<file path="config.mk">
export PLATFORM = asap7
export DESIGN_NAME = uart_host_cmd
export DESIGN_NICKNAME = d
export VERILOG_FILES = /design/src/rtl/uart_host_cmd_pkg.sv /design/src/rtl/uart_host_cmd_rsp_parser.sv /design/src/rtl/uart_host_cmd.sv
export SDC_FILE = /design/constraint.sdc
export NUM_CORES = 1
export LEC_CHECK = 0
export ABC_AREA = 1
export BUFFER_PORTS_ARGS = -buffer_cell BUFx2_ASAP7_75t_R
export CORE_MARGIN = 1
export CORE_UTILIZATION = 49
export CORNER = TC
export CTS_BUF_LIST = BUFx8_ASAP7_75t_R
export CTS_CLUSTER_SIZE = 24
export DETAILED_ROUTE_END_ITERATION = 10
export PLACE_DENSITY = 0.72
export SLEW_MARGIN = 25
export SYNTH_ARGS = -nofsm -noshare
export SYNTH_HDL_FRONTEND = slang
export SYNTH_SLANG_ARGS = --single-unit
</file>
<file path="constraint.sdc">
# times in ps, capacitances in fF
create_clock -name clk -period 288 [get_ports clk]
set_clock_uncertainty 10 [all_clocks]
set_input_delay 72 -clock clk [delete_from_list [all_inputs] [get_ports clk]]
set_output_delay 72 -clock clk [all_outputs]
set_load 5 [all_outputs]
</file>
<file path="src/rtl/uart_host_cmd_pkg.sv">
// Shared constants, error codes and state encodings for the UART host command initiator.
package uart_host_cmd_pkg;

   localparam logic [7:0] SYNC_CMD   = 8'hA5;
   localparam logic [7:0] SYNC_RSP   = 8'h5A;
   localparam logic [7:0] CMD_STREAM = 8'h04;

   localparam logic [1:0] ERR_OK  = 2'b00;
   localparam logic [1:0] ERR_CHK = 2'b01;
   localparam logic [1:0] ERR_TMO = 2'b10;
   localparam logic [1:0] ERR_MIS = 2'b11;

   // Host-level sequencing; H_RX covers every RX_* state owned by the parser.
   typedef enum logic [2:0] {
      H_IDLE,
      H_TX_LOAD,
      H_TX_GAP,
      H_TX_WAIT,
      H_RX,
      H_DONE
   } host_state_t;

   typedef enum logic [2:0] {
      RX_HDR,
      RX_CMD,
      RX_LEN_H,
      RX_LEN_L,
      RX_D_H,
      RX_D_L,
      RX_CHK
   } rx_state_t;

   // Command frame checksum: XOR of the command byte and both argument bytes.
   function automatic logic [7:0] cmd_chk(input logic [7:0] code, input logic [15:0] arg);
      return code ^ arg[15:8] ^ arg[7:0];
   endfunction

endpackage

</file>
<file path="src/rtl/uart_host_cmd_rsp_parser.sv">
// Response frame parser: sync hunt, echo/length checks, sample assembly,
// running checksum and inter-byte timeout. Held cleared while not enabled.
module uart_rsp_parser
   import uart_host_cmd_pkg::*;
#(
   parameter int unsigned TIMEOUT_CYCLES = 20000,
   parameter int unsigned MAX_LEN        = 256
) (
   input  logic        clk,
   input  logic        rst,
   input  logic        enable,
   input  logic [7:0]  cmd_code,
   input  logic        rx_valid,
   input  logic [7:0]  rx_data,
   output logic        sample_valid,
   output logic [15:0] sample_data,
   output logic [15:0] sample_idx,
   output logic        fin,
   output logic [1:0]  err
);

   localparam int unsigned   TW       = $clog2(TIMEOUT_CYCLES + 1);
   localparam logic [TW-1:0] TMO_LAST = TW'(TIMEOUT_CYCLES - 1);

   rx_state_t     state, state_n;
   logic [TW-1:0] tmo_cnt;
   logic [7:0]    chk, len_hi, d_hi;
   logic [15:0]   remain, idx_next, len_full;
   logic          mis, over, tmo_hit, len_over;

   assign len_full = {len_hi, rx_data};
   assign len_over = {1'b0, len_full} > 17'(MAX_LEN);
   assign tmo_hit  = enable && !rx_valid && (tmo_cnt == TMO_LAST);

   // Parser state register.
   always_ff @(posedge clk) begin
      if (rst) state <= RX_HDR;
      else     state <= state_n;
   end

   // Next-state: advance one field per received byte; timeout or disable returns to sync hunt.
   always_comb begin
      state_n = state;
      if (!enable || tmo_hit) begin
         state_n = RX_HDR;
      end else if (rx_valid) begin
         case (state)
            RX_HDR:   if (rx_data == SYNC_RSP) state_n = RX_CMD;
            RX_CMD:   state_n = RX_LEN_H;
            RX_LEN_H: state_n = RX_LEN_L;
            RX_LEN_L: state_n = (len_full == 16'd0) ? RX_CHK : RX_D_H;
            RX_D_H:   state_n = RX_D_L;
            RX_D_L:   state_n = (remain == 16'd1) ? RX_CHK : RX_D_H;
            RX_CHK:   state_n = RX_HDR;
            default:  state_n = RX_HDR;
         endcase
      end
   end

   // Field capture, checksum accumulation, sample strobes and completion status.
   always_ff @(posedge clk) begin
      if (rst || !enable) begin
         tmo_cnt      <= '0;
         chk          <= '0;
         len_hi       <= '0;
         d_hi         <= '0;
         remain       <= '0;
         idx_next     <= '0;
         mis          <= 1'b0;
         over         <= 1'b0;
         sample_valid <= 1'b0;
         sample_data  <= '0;
         sample_idx   <= '0;
         fin          <= 1'b0;
         err          <= ERR_OK;
      end else begin
         sample_valid <= 1'b0;
         fin          <= 1'b0;
         tmo_cnt      <= rx_valid ? '0 : tmo_cnt + 1'b1;
         if (tmo_hit) begin
            fin <= 1'b1;
            err <= ERR_TMO;
         end else if (rx_valid) begin
            case (state)
               RX_HDR: begin
                  chk  <= '0;
                  mis  <= 1'b0;
                  over <= 1'b0;
               end
               RX_CMD: begin
                  chk <= chk ^ rx_data;
                  mis <= (rx_data != cmd_code);
               end
               RX_LEN_H: begin
                  chk    <= chk ^ rx_data;
                  len_hi <= rx_data;
               end
               RX_LEN_L: begin
                  chk    <= chk ^ rx_data;
                  remain <= len_full;
                  if (len_over) begin
                     over <= 1'b1;
                     mis  <= 1'b1;
                  end
               end
               RX_D_H: begin
                  chk  <= chk ^ rx_data;
                  d_hi <= rx_data;
               end
               RX_D_L: begin
                  chk    <= chk ^ rx_data;
                  remain <= remain - 16'd1;
                  if (!over) begin
                     sample_valid <= 1'b1;
                     sample_data  <= {d_hi, rx_data};
                     sample_idx   <= idx_next;
                     idx_next     <= idx_next + 16'd1;
                  end
               end
               RX_CHK: begin
                  fin <= 1'b1;
                  if (mis)                 err <= ERR_MIS;
                  else if (chk != rx_data) err <= ERR_CHK;
                  else                     err <= ERR_OK;
               end
               default: ;
            endcase
         end
      end
   end

endmodule

</file>
<file path="src/rtl/uart_host_cmd.sv">
// Host-side UART command initiator: sends a 5-byte command frame through
// uart_tx, then hands reception to uart_rsp_parser and reports completion.
module uart_host_cmd
   import uart_host_cmd_pkg::*;
#(
   parameter int unsigned TIMEOUT_CYCLES = 20000,
   parameter int unsigned MAX_LEN        = 256
) (
   input  logic        clk,
   input  logic        rst,
   input  logic        cmd_start,
   input  logic [7:0]  cmd_code,
   input  logic [15:0] cmd_arg,
   output logic        cmd_busy,
   input  logic        tx_busy,
   output logic        tx_start,
   output logic [7:0]  tx_data,
   input  logic        rx_valid,
   input  logic [7:0]  rx_data,
   output logic        sample_valid,
   output logic [15:0] sample_data,
   output logic [15:0] sample_idx,
   output logic        rsp_done,
   output logic [1:0]  rsp_err
);

   host_state_t state, state_n;
   logic [7:0]  code_q;
   logic [15:0] arg_q;
   logic [2:0]  byte_cnt;
   logic [7:0]  frame_byte;
   logic        p_en, p_fin;
   logic [1:0]  p_err;

   uart_rsp_parser #(
      .TIMEOUT_CYCLES(TIMEOUT_CYCLES),
      .MAX_LEN       (MAX_LEN)
   ) u_parser (
      .clk         (clk),
      .rst         (rst),
      .enable      (p_en),
      .cmd_code    (code_q),
      .rx_valid    (rx_valid),
      .rx_data     (rx_data),
      .sample_valid(sample_valid),
      .sample_data (sample_data),
      .sample_idx  (sample_idx),
      .fin         (p_fin),
      .err         (p_err)
   );

   // Command frame byte selected by the TX byte counter.
   always_comb begin
      case (byte_cnt)
         3'd0:    frame_byte = SYNC_CMD;
         3'd1:    frame_byte = code_q;
         3'd2:    frame_byte = arg_q[15:8];
         3'd3:    frame_byte = arg_q[7:0];
         default: frame_byte = cmd_chk(code_q, arg_q);
      endcase
   end

   // Host state register.
   always_ff @(posedge clk) begin
      if (rst) state <= H_IDLE;
      else     state <= state_n;
   end

   // Next-state and strobes; outputs decode from state so reset drops them immediately.
   always_comb begin
      state_n  = state;
      tx_start = 1'b0;
      tx_data  = '0;
      cmd_busy = (state != H_IDLE) && (state != H_DONE);
      rsp_done = (state == H_DONE);
      p_en     = (state == H_RX);
      case (state)
         H_IDLE:    if (cmd_start) state_n = H_TX_LOAD;
         H_TX_LOAD: begin
            if (!tx_busy) begin
               tx_start = 1'b1;
               tx_data  = frame_byte;
               state_n  = H_TX_GAP;
            end
         end
         H_TX_GAP:  state_n = H_TX_WAIT;
         H_TX_WAIT: if (!tx_busy) state_n = (byte_cnt == 3'd4) ? H_RX : H_TX_LOAD;
         H_RX:      if (p_fin) state_n = H_DONE;
         H_DONE:    state_n = H_IDLE;
         default:   state_n = H_IDLE;
      endcase
   end

   // Command latch, TX byte counter and held completion status.
   always_ff @(posedge clk) begin
      if (rst) begin
         code_q   <= '0;
         arg_q    <= '0;
         byte_cnt <= '0;
         rsp_err  <= ERR_OK;
      end else begin
         if (state == H_IDLE && cmd_start) begin
            code_q   <= cmd_code;
            arg_q    <= cmd_arg;
            byte_cnt <= '0;
         end
         if (state == H_TX_WAIT && !tx_busy && byte_cnt != 3'd4)
            byte_cnt <= byte_cnt + 3'd1;
         if (state == H_RX && p_fin)
            rsp_err <= p_err;
      end
   end

endmodule

</file>
==> results of run 1 <==
-- worst min-delay path: cells and delay by family --
family	cells	cell delay, ps
AO/OA/AOI/OAI	2	20
buffers and inverters	1	16
-- power by group through the flow --
stage / Sequential (uW) / Clock, uW / Combinational, uW
final: 630 / 515 / 186
after global routing: 630 / 540 / 194
after CTS: 630 / 520 / 182
after detailed placement: 653 / 0 / 172
after global placement: 653 / 0 / 171
after floorplan: 654 / 0 / 123
-- metal layers --
metal	wire, um	share of wire (%)
M6	0	0
M2	895	41
M7	0	0
M3	1076	50
M4	131	6.1
M5	59	2.7
-- kinds of logic (layout without fill, tap and decap cells) --
kind of cell | count (synthesis) | in the layout | synth area share [%]
simple gates | 298 | 298 | 24.32
compound gates | 268 | 268 | 25.35
buf+inv | 195 | 349 | 9.238
flops | 144 | 144 | 36.50
xor+xnor | 33 | 33 | 4.600
-- layout make-up --
class	count	share of cell area [%]
multi-input cells	599	46.49
well taps	112	2.402
repair buffers	166	10.76
clock inverters	15	2.134
inverters	151	5.116
flip-flops and latches	144	30.91
clock buffers	17	2.188
-- sequential cells by signal (all words and copies together) (netlist names) --
signal	count
arg_q	16
byte_cnt	3
u_parser.over	1
u_parser.sample_valid	1
code_q	8
u_parser.err	2
rsp_err	2
u_parser.state	3
u_parser.idx_next	16
u_parser.chk	8
u_parser.d_hi	8
u_parser.len_hi	8
u_parser.sample_idx	16
u_parser.mis	1
u_parser.tmo_cnt	15
state	3
u_parser.sample_data	16
u_parser.fin	1
u_parser.remain	16
-- repair_timing --
action                                 4_1_cts  5_1_grt
gates cloned                                 0        0
endpoints found under the hold margin        0        0
pin swaps                                    7        4
setup buffers                                8        4
resized for setup                           37        9
setup endpoints to repair                   14       75
-- worst max-delay path by stage --
| stage | startpoint | to | slack, ps | cells past startpoint |
|---|---|---|---|---|
| after floorplan | byte_cnt[1] | tx_data[0] | -5 | 6 |
| after global placement | byte_cnt[1] | tx_data[5] | -19 | 8 |
| after detailed placement | byte_cnt[1] | tx_data[4] | -22 | 8 |
| after CTS | byte_cnt[0] | tx_data[4] | -87 | 8 |
| after global routing | byte_cnt[1] | tx_data[3] | -97 | 8 |
| final | byte_cnt[0] | tx_data[4] | -86 | 8 |
-- through the flow --
| step | setup TNS (ps) | cells | util, % |
|---|---|---|---|
| 2_1_floorplan | -20.59 | 938 | - |
| 3_3_place_gp | -109.6 | 1162 | 55.27 |
| 3_5_place_dp | -125.2 | 1162 | 55.27 |
| 4_1_cts | -705.2 | 1201 | 58.62 |
| 5_1_grt | -796.1 | 1204 | 58.83 |
| 6_report | -689.2 | 1204 | 58.83 |
-- cells in the mapped netlist, types with 9 or more instances --
cell type	count	area, um2
AND2x2	38	3.324
AND3x1	38	3.324
AND4x1	9	0.9185
AO21x1	39	3.412
AOI21x1	42	4.899
BUFx2	24	1.750
BUFx3	14	1.225
DFFHQNx1	144	41.99
INVx1	145	6.342
NAND2x1	98	8.573
NOR2x1	78	6.823
OA211x2	35	4.082
OA21x2	106	10.82
OAI21x1	27	3.149
XNOR2x2	13	2.085
XOR2x2	20	3.208
==> results.py, run 1 <==
metrics = {
    "flow_run": {
        "drv_cap": 0,
    },
    "power_and_ir_drop": {
        "p_leak_uw": 0.1372,
        "irDropWorstVdd_uv": 3931,
        "combPwrFrac_pct": 14.0,
        "finalPower_uw": 1331,
        "powerDensity_mw_per_mm2": 9793,
        "p_int_uw": 951.9,
        "p_seq_share_pct": 47.3,
        "switchingPower_uw": 379.3,
        "swShare_pct": 28.49,
        "p_clk_share_pct": 38.7,
    },
    "sta": {
        "fin_hold_ws_ps": 19.82,
        "worst_pin_slew_ps": 81.81,
        "min_period_ps": 373.6,
        "fin_crit_sh_pct": 129.7,
        "setup_violations": 11,
        "timing.final.hold_violations": 0,
        "slew_violations": 0,
        "worst_slack_ps": -85.61,
        "slew_headroom_pct": 74.43,
        "max_freq_ghz": 2.677,
        "rsz0062_at_grt": "true",
    },
    "synth": {
        "ys_warn_count": 1,
        "syn_inst": 938,
        "synthArstFlopShare_pct": 0,
        "ys_ff_latch": 144,
        "syn-mean-instance-area_um2": 0.1227,
        "ys_types": 41,
        "synth_area_um2": 115.1,
        "ys.flop_type": "DFFHQNx1",
        "synth-seq-area-share_pct": 36.50,
        "syn_nets": 975,
    },
    "routing": {
        "vias_per_cell": 6.643,
        "drt_iter0_markers": 133,
        "wl_per_cell_um": 1.796,
        "ant_nets": 0,
        "drtPass1Iterations": 4,
        "drc_errors": 0,
        "num_vias": 7998,
        "wirelength_um": 2162,
    },
    "grt": {
        "use_m2_pct": 20.73,
        "grt_pass1_wl_um": 3551,
        "grt_pass1_vias": 7647,
        "track_usage_pct": 8.962,
        "grt_max_degree": 61,
        "grt_overflow": 0,
        "use_m4_pct": 2.309,
        "m3_usage_pct": 18.35,
        "busiest_layer": "M2",
    },
    "critical_path": {
        "worstPathMaxFanout": 7,
        "worst_setup_path_end_kind": "primary output",
        "cpMaxStageDelayCell": "DFFHQNx1",
        "critPathMostFrequentCell": "INVx2",
        "critical_path_required_ps": 206,
        "cp-start-kind": "flip-flop",
        "reg2reg_depth": 7,
        "crit_chain": "INVx2 > NAND2x2 > NOR2x1 > INVx2 > OA22x2 > OA21x2 > AOI21x1 > BUFx3",
        "critPathTopFamily": "buffers and inverters",
        "reg2reg_from": "state[0]",
        "crit_buf_inv": 3,
        "slowest_delay_ps": 65,
        "reg2reg_slack_ps": 0.3,
        "crit_type": "flip-flop to primary output",
        "arrival_ps": 292,
        "rr_endpoint": "u_parser.len_hi[5]",
    },
    "final_layout": {
        "antenna_cells": 0,
        "fin_area_um2": 135.9,
        "layout_common_cells": "142 x DFFHQNx1, 136 x INVx1, 106 x OA21x2",
        "nets": 1116,
        "final_common_cell": "DFFHQNx1",
        "multi_input_area_um2": 63.20,
        "area_delta_synth_final_pct": 18.16,
        "drive_gt1_share_pct": 41.76,
        "n_fill_cell": 1207,
        "register_area_um2": 42.02,
    },
    "placed_design": {
        "placed_area_um2": 127.7,
        "pre_cts_ws_ps": -21.52,
        "portBuffers": 82,
        "gp_congestion": 0.5459,
        "hpwl_um": 1611,
    },
    "clock_tree": {
        "cts_sinks": 144,
        "cts.clk_slew.worst_paths_ps": 19,
        "cts_root_buf": "BUFx8",
        "tritoncts": "built",
        "clockBufferDepth": 2,
        "insertion_delay_ps": 65,
        "numCtsBuffers": 17,
        "cts_hold_buf": 0,
        "cts_max_level": 4,
    },
    "min_path": {
        "min_path_type": "input pin to flip-flop",
        "min_path_cells": 3,
        "worstHoldStart": "cmd_arg[9]",
        "worstHoldEndpoint": "arg_q[9]",
    },
    "outcome": {
        "status": "finished with violations",
        "violations": "negative setup slack",
    },
    "die": {
        "fp.dieH_um": 17.32,
        "start_util_pct": 49.79,
        "io_pins": 83,
        "die-area_um2": 300.1,
        "core_region_area_um2": 231.1,
        "rows": 56,
        "die_w_um": 17.32,
    },
}
No activity file was read; power rests on OpenSTA's default activity.
==> run 2: changes to the inputs <==
--- a/config.mk
+++ b/config.mk
@@ -14,6 +14,7 @@
 export CTS_CLUSTER_SIZE = 24
 export DETAILED_ROUTE_END_ITERATION = 10
 export PLACE_DENSITY = 0.72
+export REMOVE_ABC_BUFFERS = 1
 export SLEW_MARGIN = 25
 export SYNTH_ARGS = -nofsm -noshare
 export SYNTH_HDL_FRONTEND = slang
==> results.py, run 2 (synthesis gave the netlist of run 1 again) <==
metrics = {
    "power_and_ir_drop": {
        "switchingPower_uw": 337.1,
        "combPwrFrac_pct": 14.0,
        "p_seq_share_pct": 49.6,
        "powerDensity_mw_per_mm2": 9484,
        "p_leak_uw": 0.1362,
        "irDropWorstVdd_uv": 4067,
        "p_clk_share_pct": 36.4,
        "swShare_pct": 26.49,
        "p_int_uw": 935.2,
    },
    "routing": {
        "drtPass1Iterations": 4,
        "wl_per_cell_um": 1.750,
        "vias_per_cell": 6.601,
        "drt_iter0_markers": 122,
        "num_vias": 7974,
        "drc_errors": 0,
        "wirelength_um": 2114,
        "ant_nets": 0,
    },
    "sta": {
        "setup_tns_ps": -595.8,
        "setup_violations": 10,
        "rsz0062_at_grt": "true",
        "worst_slack_ps": -77.09,
        "worst_pin_slew_ps": 63.87,
        "min_period_ps": 365.1,
        "slew_violations": 0,
        "fin_hold_ws_ps": 20.60,
        "fin_crit_sh_pct": 126.8,
        "slew_headroom_pct": 80.04,
        "max_freq_ghz": 2.739,
        "timing.final.hold_violations": 0,
    },
    "critical_path": {
        "crit_type": "flip-flop to primary output",
        "critPathMostFrequentCell": "OA21x2",
        "worstPathMaxFanout": 3,
        "worst_setup_path_end_kind": "primary output",
        "critical_path_required_ps": 206,
        "slowest_delay_ps": 58,
        "arrival_ps": 283,
        "cp-start-kind": "flip-flop",
        "cpMaxStageDelayCell": "DFFHQNx1",
        "crit_chain": "BUFx3 > NAND2x2 > AND2x4 > OA21x2 > OA21x2 > OA21x2 > NOR2x1 > BUFx3",
    },
    "die": {
        "fp.dieH_um": 17.32,
        "rows": 56,
        "core_region_area_um2": 231.1,
        "start_util_pct": 49.79,
        "io_pins": 83,
        "die_w_um": 17.32,
        "die-area_um2": 300.1,
    },
    "clock_tree": {
        "tritoncts": "built",
        "cts_max_level": 4,
        "cts_root_buf": "BUFx8",
        "cts_sinks": 144,
        "insertion_delay_ps": 64,
        "numCtsBuffers": 17,
        "clockBufferDepth": 2,
        "cts.clk_slew.worst_paths_ps": 17,
    },
    "final_layout": {
        "antenna_cells": 0,
        "layout_common_cells": "144 x INVx1, 142 x DFFHQNx1, 106 x OA21x2",
        "fin_area_um2": 134.2,
        "nets": 1120,
        "drive_gt1_share_pct": 40.78,
        "final_common_cell": "INVx1",
        "area_delta_synth_final_pct": 16.61,
    },
    "min_path": {
        "min_path_type": "input pin to flip-flop",
    },
    "flow_run": {
        "drv_cap": 0,
    },
    "grt": {
        "grt_pass1_wl_um": 3515,
        "track_usage_pct": 8.848,
        "grt_overflow": 0,
        "grt_pass1_vias": 7392,
        "grt_max_degree": 26,
    },
    "placed_design": {
        "placed_area_um2": 127.8,
        "hpwl_um": 1602,
        "portBuffers": 82,
        "gp_congestion": 0.5645,
    },
    "outcome": {
        "violations": "negative setup slack",
        "status": "finished with violations",
    },
}
## run 2: cell count changes in the layout (fill, tap and decap cells not counted), sizes merged
cell,previous run,this run
CKINVDC,6,1
INV,160,165
BUF,183,187
## run 2: worst paths after layout
check	from	endpoint	slack, ps	depth (start not counted)
max reg2reg	state[2]	code_q[0]	7	9
max	byte_cnt[0]	tx_data[0]	-77	8
min reg2reg	u_parser.sample_idx[15]	u_parser.sample_idx[15]	43	1
min	cmd_arg[9]	arg_q[9]	21	3
## run 2: metal layers
layer | global-route usage (%) | up-vias | wire, um
M1 | - | 3331 | -
M2 | 21.70 | 4229 | 886
M3 | 16.99 | 374 | 997
M4 | 2.504 | 40 | 188
M5 | 2.134 | 0 | 42
M6 | 0 | 0 | 0
M7 | 0 | - | 0
## run 2: stage by stage
stage	utilization [%]	std cells	total power, uW	setup WS, ps
final	58.06	1208	1272	-77.09
after global routing	58.06	1208	1306	-86.86
after detailed placement	55.32	1164	822.2	-34.15
after CTS	57.98	1207	1280	-77.63
after floorplan	-	894	768.5	-94.09
after global placement	55.32	1164	821.6	-29.97
## run 2: cell type report
type	count	area [um2]
clock buffer	17	2.974
clock inverter	15	1.400
fill	1237	96.90
inverter	151	6.823
multi-input combinational	599	62.88
sequential	144	42.02
tap	112	3.266
timing repair buffer	170	14.80
## run 2: worst max-delay path, delay by kind of cell (launching register included)
kind                   cells  cell delay, ps
AOI/OAI and AO/OA          3              64
buffers and inverters      2              52
DFF                        1              58
and+or+nand+nor            3              44
## run 2: power groups by stage
stage | Sequential [uW] | Clock (uW) | Combinational (uW)
3_3_place_gp | 652 | 0 | 169
4_1_cts | 632 | 469 | 179
5_1_grt | 631 | 487 | 187
6_report | 631 | 463 | 178
3_5_place_dp | 652 | 0 | 170
2_1_floorplan | 654 | 0 | 115
## run 2: what timing repair did
action                                  CTS  global route
endpoints found under the setup margin   10            23
setup buffers                            11             2
gates resized for setup                  28             6
hold buffers                              0             0
hold endpoints to repair                  0             0
pin swaps                                 9             4
